`config.mk`:
```
export PLATFORM = ihp-sg13g2
export DESIGN_NAME = reg_write_arbiter_flat
export DESIGN_NICKNAME = d
export VERILOG_FILES = /design/src/rtl/reg_write_arbiter_if.sv /design/src/rtl/reg_write_arbiter.sv /design/src/flat_wrapper.sv
export SDC_FILE = /design/constraint.sdc
export NUM_CORES = 1
export LEC_CHECK = 0
export ABC_CLOCK_PERIOD_IN_PS = 2600
export BUFFER_PORTS_ARGS = -buffer_cell sg13g2_buf_2
export CAP_MARGIN = 20
export CELL_PAD_IN_SITES_DETAIL_PLACEMENT = 2
export CELL_PAD_IN_SITES_GLOBAL_PLACEMENT = 2
export CORE_MARGIN = 18
export CORE_UTILIZATION = 36
export DETAILED_ROUTE_END_ITERATION = 12
export PLACE_DENSITY = 0.91
export SYNTH_ARGS = -nofsm -noshare
export SYNTH_HDL_FRONTEND = slang
export SYNTH_SLANG_ARGS = --single-unit
```
`constraint.sdc`:
```
create_clock -name clock -period 2.6 [get_ports clock]
set_clock_uncertainty 0.1 [all_clocks]
set_input_delay 0.13 -clock clock [delete_from_list [all_inputs] [get_ports clock]]
set_output_delay 0.13 -clock clock [all_outputs]
set_load 0.05 [all_outputs]
```
`src/rtl/reg_write_arbiter_if.sv`:
```
// Bundle of requester handshake signals and the register-file write port
// shared between the requesters and the write-port arbiter.
interface reg_write_arbiter_if #(
  parameter int WIDTH = 32
);
  logic             req0;
  logic [4:0]       start0;
  logic             dir0;
  logic [2:0]       len0;
  logic [WIDTH-1:0] data0;
  logic             req1;
  logic [4:0]       start1;
  logic             dir1;
  logic [2:0]       len1;
  logic [WIDTH-1:0] data1;
  logic             ack0;
  logic             ack1;
  logic             done0;
  logic             done1;
  logic             busy;
  logic             wr_enable;
  logic [4:0]       wr_regnum;
  logic [WIDTH-1:0] wr_data;

  // Requester side: raises requests and burst fields, observes the port.
  modport master (
    output req0, start0, dir0, len0, data0,
    output req1, start1, dir1, len1, data1,
    input  ack0, ack1, done0, done1, busy,
    input  wr_enable, wr_regnum, wr_data
  );

  // Arbiter side: consumes requests, owns the register-file write port.
  modport slave (
    input  req0, start0, dir0, len0, data0,
    input  req1, start1, dir1, len1, data1,
    output ack0, ack1, done0, done1, busy,
    output wr_enable, wr_regnum, wr_data
  );
endinterface

```
`src/rtl/reg_write_arbiter.sv`:
```
// Round-robin arbiter and burst sequencer for the single register-file
// write port. A granted requester's burst writes len+1 consecutive
// registers (up or down, never register 0) with incrementing data.
// Every output is a flop; nothing combinational reaches the ports.
module reg_write_arbiter #(
  parameter int WIDTH = 32
) (
  input logic              clock,
  input logic              reset,
  reg_write_arbiter_if.slave bus
);

  typedef enum logic [1:0] {
    IDLE  = 2'd0,
    BURST = 2'd1,
    DONE  = 2'd2
  } state_t;

  state_t           state_r;
  logic             ptr_r;
  logic             win_r;
  logic             dir_r;
  logic [2:0]       len_r;
  logic [2:0]       beat_r;
  logic             ack0_r;
  logic             ack1_r;
  logic             done0_r;
  logic             done1_r;
  logic             busy_r;
  logic             wr_enable_r;
  logic [4:0]       wr_regnum_r;
  logic [WIDTH-1:0] wr_data_r;

  logic             win_s;
  logic [4:0]       start_s;
  logic             dir_s;
  logic [2:0]       len_s;
  logic [WIDTH-1:0] data_s;

  localparam logic [WIDTH-1:0] DATA_ONE = {{(WIDTH-1){1'b0}}, 1'b1};

  // Register 0 is hard-wired, so a landing on it is pushed one more step
  // in the direction of travel.
  function automatic logic [4:0] skip_zero(input logic [4:0] r, input logic up);
    if (r == 5'd0) begin
      skip_zero = up ? 5'd1 : 5'd31;
    end else begin
      skip_zero = r;
    end
  endfunction

  // Next register of a burst, wrapping modulo 32 and skipping register 0.
  function automatic logic [4:0] step_reg(input logic [4:0] r, input logic up);
    logic [4:0] n;
    n = up ? (r + 5'd1) : (r - 5'd1);
    step_reg = skip_zero(n, up);
  endfunction

  // Pick the winner among pending requests: a lone request wins, a tie
  // goes to the requester named by the round-robin pointer.
  always_comb begin
    win_s = 1'b0;
    if (bus.req0 && bus.req1) begin
      win_s = ptr_r;
    end else if (bus.req1) begin
      win_s = 1'b1;
    end else begin
      win_s = 1'b0;
    end
  end

  // Route the winner's burst fields toward the latch.
  always_comb begin
    start_s = bus.start0;
    dir_s   = bus.dir0;
    len_s   = bus.len0;
    data_s  = bus.data0;
    if (win_s) begin
      start_s = bus.start1;
      dir_s   = bus.dir1;
      len_s   = bus.len1;
      data_s  = bus.data1;
    end else begin
      start_s = bus.start0;
      dir_s   = bus.dir0;
      len_s   = bus.len0;
      data_s  = bus.data0;
    end
  end

  // Grant/burst/done sequencer; all port values are computed one cycle
  // ahead so that they appear straight from flops.
  always_ff @(posedge clock) begin
    if (reset) begin
      state_r     <= IDLE;
      ptr_r       <= 1'b0;
      win_r       <= 1'b0;
      dir_r       <= 1'b0;
      len_r       <= 3'd0;
      beat_r      <= 3'd0;
      ack0_r      <= 1'b0;
      ack1_r      <= 1'b0;
      done0_r     <= 1'b0;
      done1_r     <= 1'b0;
      busy_r      <= 1'b0;
      wr_enable_r <= 1'b0;
      wr_regnum_r <= 5'd0;
      wr_data_r   <= {WIDTH{1'b0}};
    end else begin
      case (state_r)
        IDLE: begin
          done0_r <= 1'b0;
          done1_r <= 1'b0;
          if (bus.req0 || bus.req1) begin
            state_r     <= BURST;
            win_r       <= win_s;
            ptr_r       <= ~win_s;
            dir_r       <= dir_s;
            len_r       <= len_s;
            beat_r      <= 3'd0;
            ack0_r      <= ~win_s;
            ack1_r      <= win_s;
            busy_r      <= 1'b1;
            wr_enable_r <= 1'b1;
            wr_regnum_r <= skip_zero(start_s, dir_s);
            wr_data_r   <= data_s;
          end else begin
            ack0_r      <= 1'b0;
            ack1_r      <= 1'b0;
            busy_r      <= 1'b0;
            wr_enable_r <= 1'b0;
            wr_regnum_r <= 5'd0;
            wr_data_r   <= {WIDTH{1'b0}};
          end
        end
        BURST: begin
          ack0_r <= 1'b0;
          ack1_r <= 1'b0;
          busy_r <= 1'b1;
          if (beat_r == len_r) begin
            state_r     <= DONE;
            wr_enable_r <= 1'b0;
            wr_regnum_r <= 5'd0;
            wr_data_r   <= {WIDTH{1'b0}};
            done0_r     <= ~win_r;
            done1_r     <= win_r;
          end else begin
            beat_r      <= beat_r + 3'd1;
            wr_enable_r <= 1'b1;
            wr_regnum_r <= step_reg(wr_regnum_r, dir_r);
            wr_data_r   <= wr_data_r + DATA_ONE;
          end
        end
        DONE: begin
          state_r     <= IDLE;
          ack0_r      <= 1'b0;
          ack1_r      <= 1'b0;
          done0_r     <= 1'b0;
          done1_r     <= 1'b0;
          busy_r      <= 1'b0;
          wr_enable_r <= 1'b0;
        end
        default: begin
          state_r     <= IDLE;
          ack0_r      <= 1'b0;
          ack1_r      <= 1'b0;
          done0_r     <= 1'b0;
          done1_r     <= 1'b0;
          busy_r      <= 1'b0;
          wr_enable_r <= 1'b0;
          wr_regnum_r <= 5'd0;
          wr_data_r   <= {WIDTH{1'b0}};
        end
      endcase
    end
  end

  assign bus.ack0      = ack0_r;
  assign bus.ack1      = ack1_r;
  assign bus.done0     = done0_r;
  assign bus.done1     = done1_r;
  assign bus.busy      = busy_r;
  assign bus.wr_enable = wr_enable_r;
  assign bus.wr_regnum = wr_regnum_r;
  assign bus.wr_data   = wr_data_r;

endmodule
```
`src/flat_wrapper.sv`:
```
// flat-port wrapper written by rule: the top's interface ports become plain ports
module reg_write_arbiter_flat 
#(
  parameter int WIDTH = 32
)
  (clock, reset, bus_req0, bus_start0, bus_dir0, bus_len0, bus_data0, bus_req1, bus_start1, bus_dir1, bus_len1, bus_data1, bus_ack0, bus_ack1, bus_done0, bus_done1, bus_busy, bus_wr_enable, bus_wr_regnum, bus_wr_data);
  reg_write_arbiter_if #(.WIDTH(WIDTH)) bus_i ();
  input logic clock;
  input logic reset;
  input wire logic [$bits(bus_i.req0)-1:0] bus_req0;
  input wire logic [$bits(bus_i.start0)-1:0] bus_start0;
  input wire logic [$bits(bus_i.dir0)-1:0] bus_dir0;
  input wire logic [$bits(bus_i.len0)-1:0] bus_len0;
  input wire logic [$bits(bus_i.data0)-1:0] bus_data0;
  input wire logic [$bits(bus_i.req1)-1:0] bus_req1;
  input wire logic [$bits(bus_i.start1)-1:0] bus_start1;
  input wire logic [$bits(bus_i.dir1)-1:0] bus_dir1;
  input wire logic [$bits(bus_i.len1)-1:0] bus_len1;
  input wire logic [$bits(bus_i.data1)-1:0] bus_data1;
  output wire logic [$bits(bus_i.ack0)-1:0] bus_ack0;
  output wire logic [$bits(bus_i.ack1)-1:0] bus_ack1;
  output wire logic [$bits(bus_i.done0)-1:0] bus_done0;
  output wire logic [$bits(bus_i.done1)-1:0] bus_done1;
  output wire logic [$bits(bus_i.busy)-1:0] bus_busy;
  output wire logic [$bits(bus_i.wr_enable)-1:0] bus_wr_enable;
  output wire logic [$bits(bus_i.wr_regnum)-1:0] bus_wr_regnum;
  output wire logic [$bits(bus_i.wr_data)-1:0] bus_wr_data;
  assign bus_i.req0 = bus_req0;
  assign bus_i.start0 = bus_start0;
  assign bus_i.dir0 = bus_dir0;
  assign bus_i.len0 = bus_len0;
  assign bus_i.data0 = bus_data0;
  assign bus_i.req1 = bus_req1;
  assign bus_i.start1 = bus_start1;
  assign bus_i.dir1 = bus_dir1;
  assign bus_i.len1 = bus_len1;
  assign bus_i.data1 = bus_data1;
  assign bus_ack0 = bus_i.ack0;
  assign bus_ack1 = bus_i.ack1;
  assign bus_done0 = bus_i.done0;
  assign bus_done1 = bus_i.done1;
  assign bus_busy = bus_i.busy;
  assign bus_wr_enable = bus_i.wr_enable;
  assign bus_wr_regnum = bus_i.wr_regnum;
  assign bus_wr_data = bus_i.wr_data;
  reg_write_arbiter #(.WIDTH(WIDTH)) u_core (.clock(clock), .reset(reset), .bus(bus_i));
endmodule
```
==> results.json, run 1 <==
{
  "cts_root_buffer": "buf_8",
  "worst_slew_pin_slew_ps": 493,
  "row_count": 37,
  "cts_max_path_buffers": 2,
  "postCtsHoldBufs": 0,
  "final_area_um2": 8980,
  "n_antenna_cell": 0,
  "drv_fanout": 0,
  "coreArea_um2": 20000,
  "vias_per_cell": 6.32,
  "htree_levels": 3,
  "vias": 4470,
  "min_path_type": "in2reg",
  "final_common_cell": "buf_2",
  "grt_start_max_net_pins": 9,
  "finalSetupViolations": 0,
  "n_tap_cell": 0,
  "synth_area_per_cell_um2": 14.3,
  "final.setup.tns_ps": 0,
  "grt_pass1_vias": 4859,
  "syn_to_final_growth_pct": 21.0,
  "drtIter0Drc": 305,
  "cp_max_fo": 8,
  "fin_crit_sh": 0.666,
  "hold_viol_final": 0,
  "post_synth_num_cell_types": 33,
  "switchingPower_mw": 0.769,
  "p_leak_nw": 706,
  "grt_overflow_total": 0,
  "powerDensity_nw_per_um2": 281,
  "p_seq_frac": 0.529,
  "fmax_mhz": 577,
  "mostFrequentLayoutCells": "128 x buf_2, 54 x dfrbpq_1, 54 x tiehi, 50 x buf_1, 42 x o21ai_1",
  "wl_per_cell_um": 32.7,
  "numCtsBuffers": 9,
  "grt_first_pass_wirelength_mm": 35.3,
  "nFillCells": 1403,
  "die_y_um": 180,
  "synthCells": 518,
  "routabilityCongestion": 0.571,
  "die_x_um": 180,
  "cts_tree": "built",
  "synth_seq_cells": 54,
  "p_total_mw": 2.52,
  "arrival_ps": 1690,
  "p_sw_frac": 0.305,
  "clock-sinks": 54,
  "routed_wl_mm": 23.2,
  "fin_nets": 793,
  "dp_hpwl_mm": 19.0,
  "routed-wl-metal4_um": 640,
  "grt_usage": 0.0966,
  "synth_area_um2": 7420,
  "holdWs_ps": 17.7,
  "end_kind": "flop",
  "cts_resized": 0,
  "wl_metal2_mm": 12.7,
  "peakVddDrop_uv": 2650,
  "startpoint_type": "flop",
  "cts_setup_buffers": 0,
  "combPwrFrac": 0.278,
  "fin_crit_ps": 1730,
  "drt.antenna.violating_nets": 0,
  "status": "finished clean",
  "ios": 129,
  "die_area_um2": 32300,
  "wl_metal3_mm": 9.79,
  "grt_setup_unrepaired": "false",
  "clock_latency_ps": 180,
  "yosysSeqAreaShare": 0.356,
  "drv_slew": 0,
  "p_clk_frac": 0.193,
  "maxCapViolations": 0,
  "route.detailed.drc": 0,
  "path_class": "reg2reg",
  "dr.pass1.iters": 4,
  "max_slew_margin": 0.804,
  "initial_core_util": 0.371,
  "path_clk_slew_ps": 40,
  "yosysWarnings": 1,
  "intPower_mw": 1.75,
  "cp.required_ps": 2560,
  "antenna_found_initial": 0,
  "io_buffers": 128,
  "drive_above_1_share": 0.204,
  "place_area_um2": 8760
}
## sequential cells by signal (all words and copies together), names as in the netlist, 2 cells and up
| signal | cells |
|---|---|
| u_core.state_r | 2 |
| u_core.beat_r | 3 |
| u_core.bus.wr_data | 32 |
| u_core.len_r | 3 |
| u_core.bus.wr_regnum | 5 |
## final cells by class
cell class,instances,area [µm²],share of cell area
multi-input cells,393,4110,0.457
flip-flops and latches,54,2650,0.294
repair buffers,178,1520,0.170
tie cells,54,392,0.0436
clock buffers,9,212,0.0236
inverters,17,92.5,0.0103
clock inverters,2,10.9,0.00121
## logic make-up after synthesis
group | count (synthesis) | synth area share
simple gates | 226 | 0.285
compound gates | 127 | 0.176
buf+inv | 70 | 0.0895
flops | 54 | 0.356
mux | 29 | 0.0709
xor+xnor | 11 | 0.0215
other cells | 1 | 0.000978
## stage by stage
step	cells	worst slack [ps]	util
after floorplan	571	1120	-
after global placement	696	1020	0.438
after detailed placement	696	913	0.438
after CTS	707	880	0.449
after global routing	707	699	0.449
final	707	868	0.449
## critical path, cell delays in order (launching register included)
cell and delay [ps]:
dfrbpq_1 270, nand4_1 450, nor4_1 420, and3_1 210, a22oi_1 60, a21oi_1 90
## Yosys cell counts
library cell	number	area, µm²
buf_4	4	58.1
and3_1	3	38.1
nand3_1	37	336
nor3_1	25	227
a221oi_1	18	261
xor2_1	3	43.5
nor4_1	9	98.0
dfrbpq_1	54	2650
xnor2_1	8	116
mux2_1	29	526
and2_1	18	163
or4_1	4	58.1
nor2_2	1	10.9
o21ai_1	42	381
nand2_2	1	10.9
a21o_1	4	50.8
nor4_2	4	87.1
nand2b_1	9	81.6
nor3_2	1	16.3
a22oi_1	22	239
buf_8	8	189
nand4_1	23	250
nand2_1	29	210
nor2_1	40	290
buf_1	26	189
buf_2	15	136
inv_1	17	92.5
tiehi	1	7.26
nor2b_1	10	90.7
a21oi_1	41	372
or3_1	3	38.1
or2_1	4	36.3
and4_1	5	72.6
## power by group through the flow
stage	sequential, mW	combinational [mW]	clock (mW)
6_report	1.33	0.700	0.488
5_1_grt	1.35	0.760	0.525
3_3_place_gp	1.34	0.665	0
2_1_floorplan	1.43	0.389	0
3_5_place_dp	1.34	0.694	0
4_1_cts	1.33	0.698	0.495
## path summary, 6_finish.rpt
| kind | startpoint | endpoint | slack (ps) | cells past startpoint |
|---|---|---|---|---|
| setup / recovery | u_core.bus.wr_data[0] | u_core.bus.wr_data[14] | 870 | 5 |
| hold / removal | reset | u_core.len_r[2] | 20 | 2 |
| setup reg to reg | u_core.bus.wr_data[0] | u_core.bus.wr_data[14] | 870 | 5 |
| hold reg to reg | u_core.win_r | u_core.bus.done0 | 230 | 1 |
## metal layers
metal,vias to the layer above,global-route usage,share of wire
Metal2,2132,0.252,0.55
Metal5,-,0,0
Metal3,93,0.145,0.42
Metal4,0,0.00140,0.028
Metal1,2245,-,-
Power figures use the tool's default switching activity.
==> run 2: changes to the inputs <==
--- a/config.mk
+++ b/config.mk
@@ -5,15 +5,15 @@
 export SDC_FILE = /design/constraint.sdc
 export NUM_CORES = 1
 export LEC_CHECK = 0
-export ABC_CLOCK_PERIOD_IN_PS = 2600
+export ABC_CLOCK_PERIOD_IN_PS = 1650
 export BUFFER_PORTS_ARGS = -buffer_cell sg13g2_buf_2
 export CAP_MARGIN = 20
 export CELL_PAD_IN_SITES_DETAIL_PLACEMENT = 2
 export CELL_PAD_IN_SITES_GLOBAL_PLACEMENT = 2
 export CORE_MARGIN = 18
-export CORE_UTILIZATION = 36
+export CORE_UTILIZATION = 33
 export DETAILED_ROUTE_END_ITERATION = 12
-export PLACE_DENSITY = 0.91
+export PLACE_DENSITY = 0.85
 export SYNTH_ARGS = -nofsm -noshare
 export SYNTH_HDL_FRONTEND = slang
 export SYNTH_SLANG_ARGS = --single-unit
==> constraint.sdc (replaced) <==
create_clock -name clock -period 1.65 [get_ports clock]
set_clock_uncertainty 0.1 [all_clocks]
set_input_delay 0.0825 -clock clock [delete_from_list [all_inputs] [get_ports clock]]
set_output_delay 0.0825 -clock clock [all_outputs]
set_load 0.05 [all_outputs]
==> results.json, run 2 (same netlist as run 1, synthesis figures left out) <==
{
  "status": "finished clean",
  "cts_setup_buffers": 0,
  "die_y_um": 186,
  "instances_no_fill": 725,
  "place_area_um2": 8910,
  "min_path_type": "in2reg",
  "fin_crit_sh": 0.937,
  "final_common_cell": "buf_2",
  "hold_viol_final": 0,
  "worst_slew_pin_slew_ps": 432,
  "cts_tree": "built",
  "fin_nets": 811,
  "die_area_um2": 34600,
  "timing.rr.start": "u_core.bus.wr_data[1]",
  "final_area_um2": 9170,
  "grt_overflow_total": 0,
  "finalSetupViolations": 0,
  "layout_setup_ws_ps": 103,
  "max_slew_margin": 0.828,
  "fin_crit_ps": 1550,
  "crit_chain": "and4_1, nand3_1, nor4_2, nand2_1, a221oi_1",
  "p_leak_nw": 818,
  "maxCapViolations": 0,
  "ios": 129,
  "mostFrequentLayoutCells": "136 x buf_2, 58 x buf_1, 54 x dfrbpq_1, 54 x tiehi, 42 x o21ai_1",
  "dr.pass1.iters": 4,
  "grt_usage": 0.0920,
  "drv_fanout": 0,
  "drv_slew": 0,
  "grt_pass1_vias": 4904,
  "vias_per_cell": 6.28,
  "drt.antenna.violating_nets": 0,
  "n_tap_cell": 0,
  "nFillCells": 1561,
  "wl_metal3_mm": 10.5,
  "numCtsBuffers": 9,
  "startpoint_type": "flop",
  "grt_start_max_net_pins": 9,
  "grt_first_pass_wirelength_mm": 36.2,
  "crit_start": "u_core.bus.wr_data[1]",
  "holdWs_ps": 78.6,
  "largest_reg_flops": 32,
  "cp.required_ps": 1590,
  "row_count": 39,
  "syn_to_final_growth_pct": 23.5,
  "grt_setup_unrepaired": "false",
  "die_x_um": 186,
  "arrival_ps": 1490,
  "powerDensity_nw_per_um2": 436,
  "utilization": 0.417,
  "coreArea_um2": 22000,
  "dp_hpwl_mm": 19.6,
  "route.detailed.drc": 0,
  "clock-sinks": 54,
  "fmax_mhz": 647,
  "min-delay-start": "bus_req0",
  "routabilityCongestion": 0.541,
  "peakVddDrop_uv": 6540,
  "end_kind": "flop",
  "top_layer": "Metal5",
  "n_antenna_cell": 0,
  "drtIter0Drc": 179,
  "cts_max_path_buffers": 2,
  "cp_slowest_stage_delay_ps": 280,
  "dp_cells": 713,
  "pre_cts_slack_ps": 85.3,
  "initial_core_util": 0.337,
  "cts_root_buffer": "buf_8",
  "routed_wl_mm": 23.7,
  "htree_levels": 3,
  "path_class": "reg2reg",
  "cp_slowest_cell": "nor4_2",
  "routed-wl-metal4_um": 642,
  "final.setup.tns_ps": 0,
  "drive_above_1_share": 0.214,
  "cp_max_fo": 7,
  "path_clk_slew_ps": 30,
  "clock_latency_ps": 180,
  "wl_per_cell_um": 32.7,
  "p_total_mw": 4.00,
  "vias": 4552,
  "io_buffers": 128,
  "antenna_found_initial": 0,
  "wl_metal2_mm": 12.6
}
run 2: repair_timing:
action                     4_1_cts  5_1_grt
resized for setup                0        2
hold buffers                     1        0
hold endpoints to repair         1        0
setup endpoints to repair        0        3
run 2: path summary, 6_finish.rpt:
check,to,slack [ps],depth (start not counted)
worst max-delay path,u_core.bus.wr_data[23],100,5
worst min register to register,u_core.bus.done0,210,1
worst max register to register,u_core.bus.wr_data[23],100,5
worst min-delay path,u_core.bus.busy,80,3
run 2: worst max-delay path: cells and delay by family, from the launching register on:
kind / cells / cell delay, ps
AO/OA/AOI/OAI: 1 / 130
flip-flops: 1 / 260
AND/OR/NAND/NOR: 4 / 910
run 2: report_power, final:
| group | switching, mW | internal (mW) |
|---|---|---|
| sequential | 0.127 | 1.97 |
| combinational | 0.725 | 0.415 |
| clock | 0.359 | 0.406 |
| total | 1.21 | 2.79 |
run 2: cell type report:
type / instances / area (µm²) / area share
Multi-Input combinational cell: 393 / 4120 / 0.449
Timing Repair Buffer: 196 / 1690 / 0.185
Sequential cell: 54 / 2650 / 0.289
Tie cell: 54 / 392 / 0.0427
Inverter: 17 / 92.5 / 0.0101
Clock inverter: 2 / 10.9 / 0.00119
Clock buffer: 9 / 212 / 0.0232
run 2: routing by layer:
metal / vias up / global-route usage
Metal4: 2 / 0.000651
Metal5: - / 0
Metal2: 2171 / 0.235
Metal3: 96 / 0.142
Metal1: 2283 / -
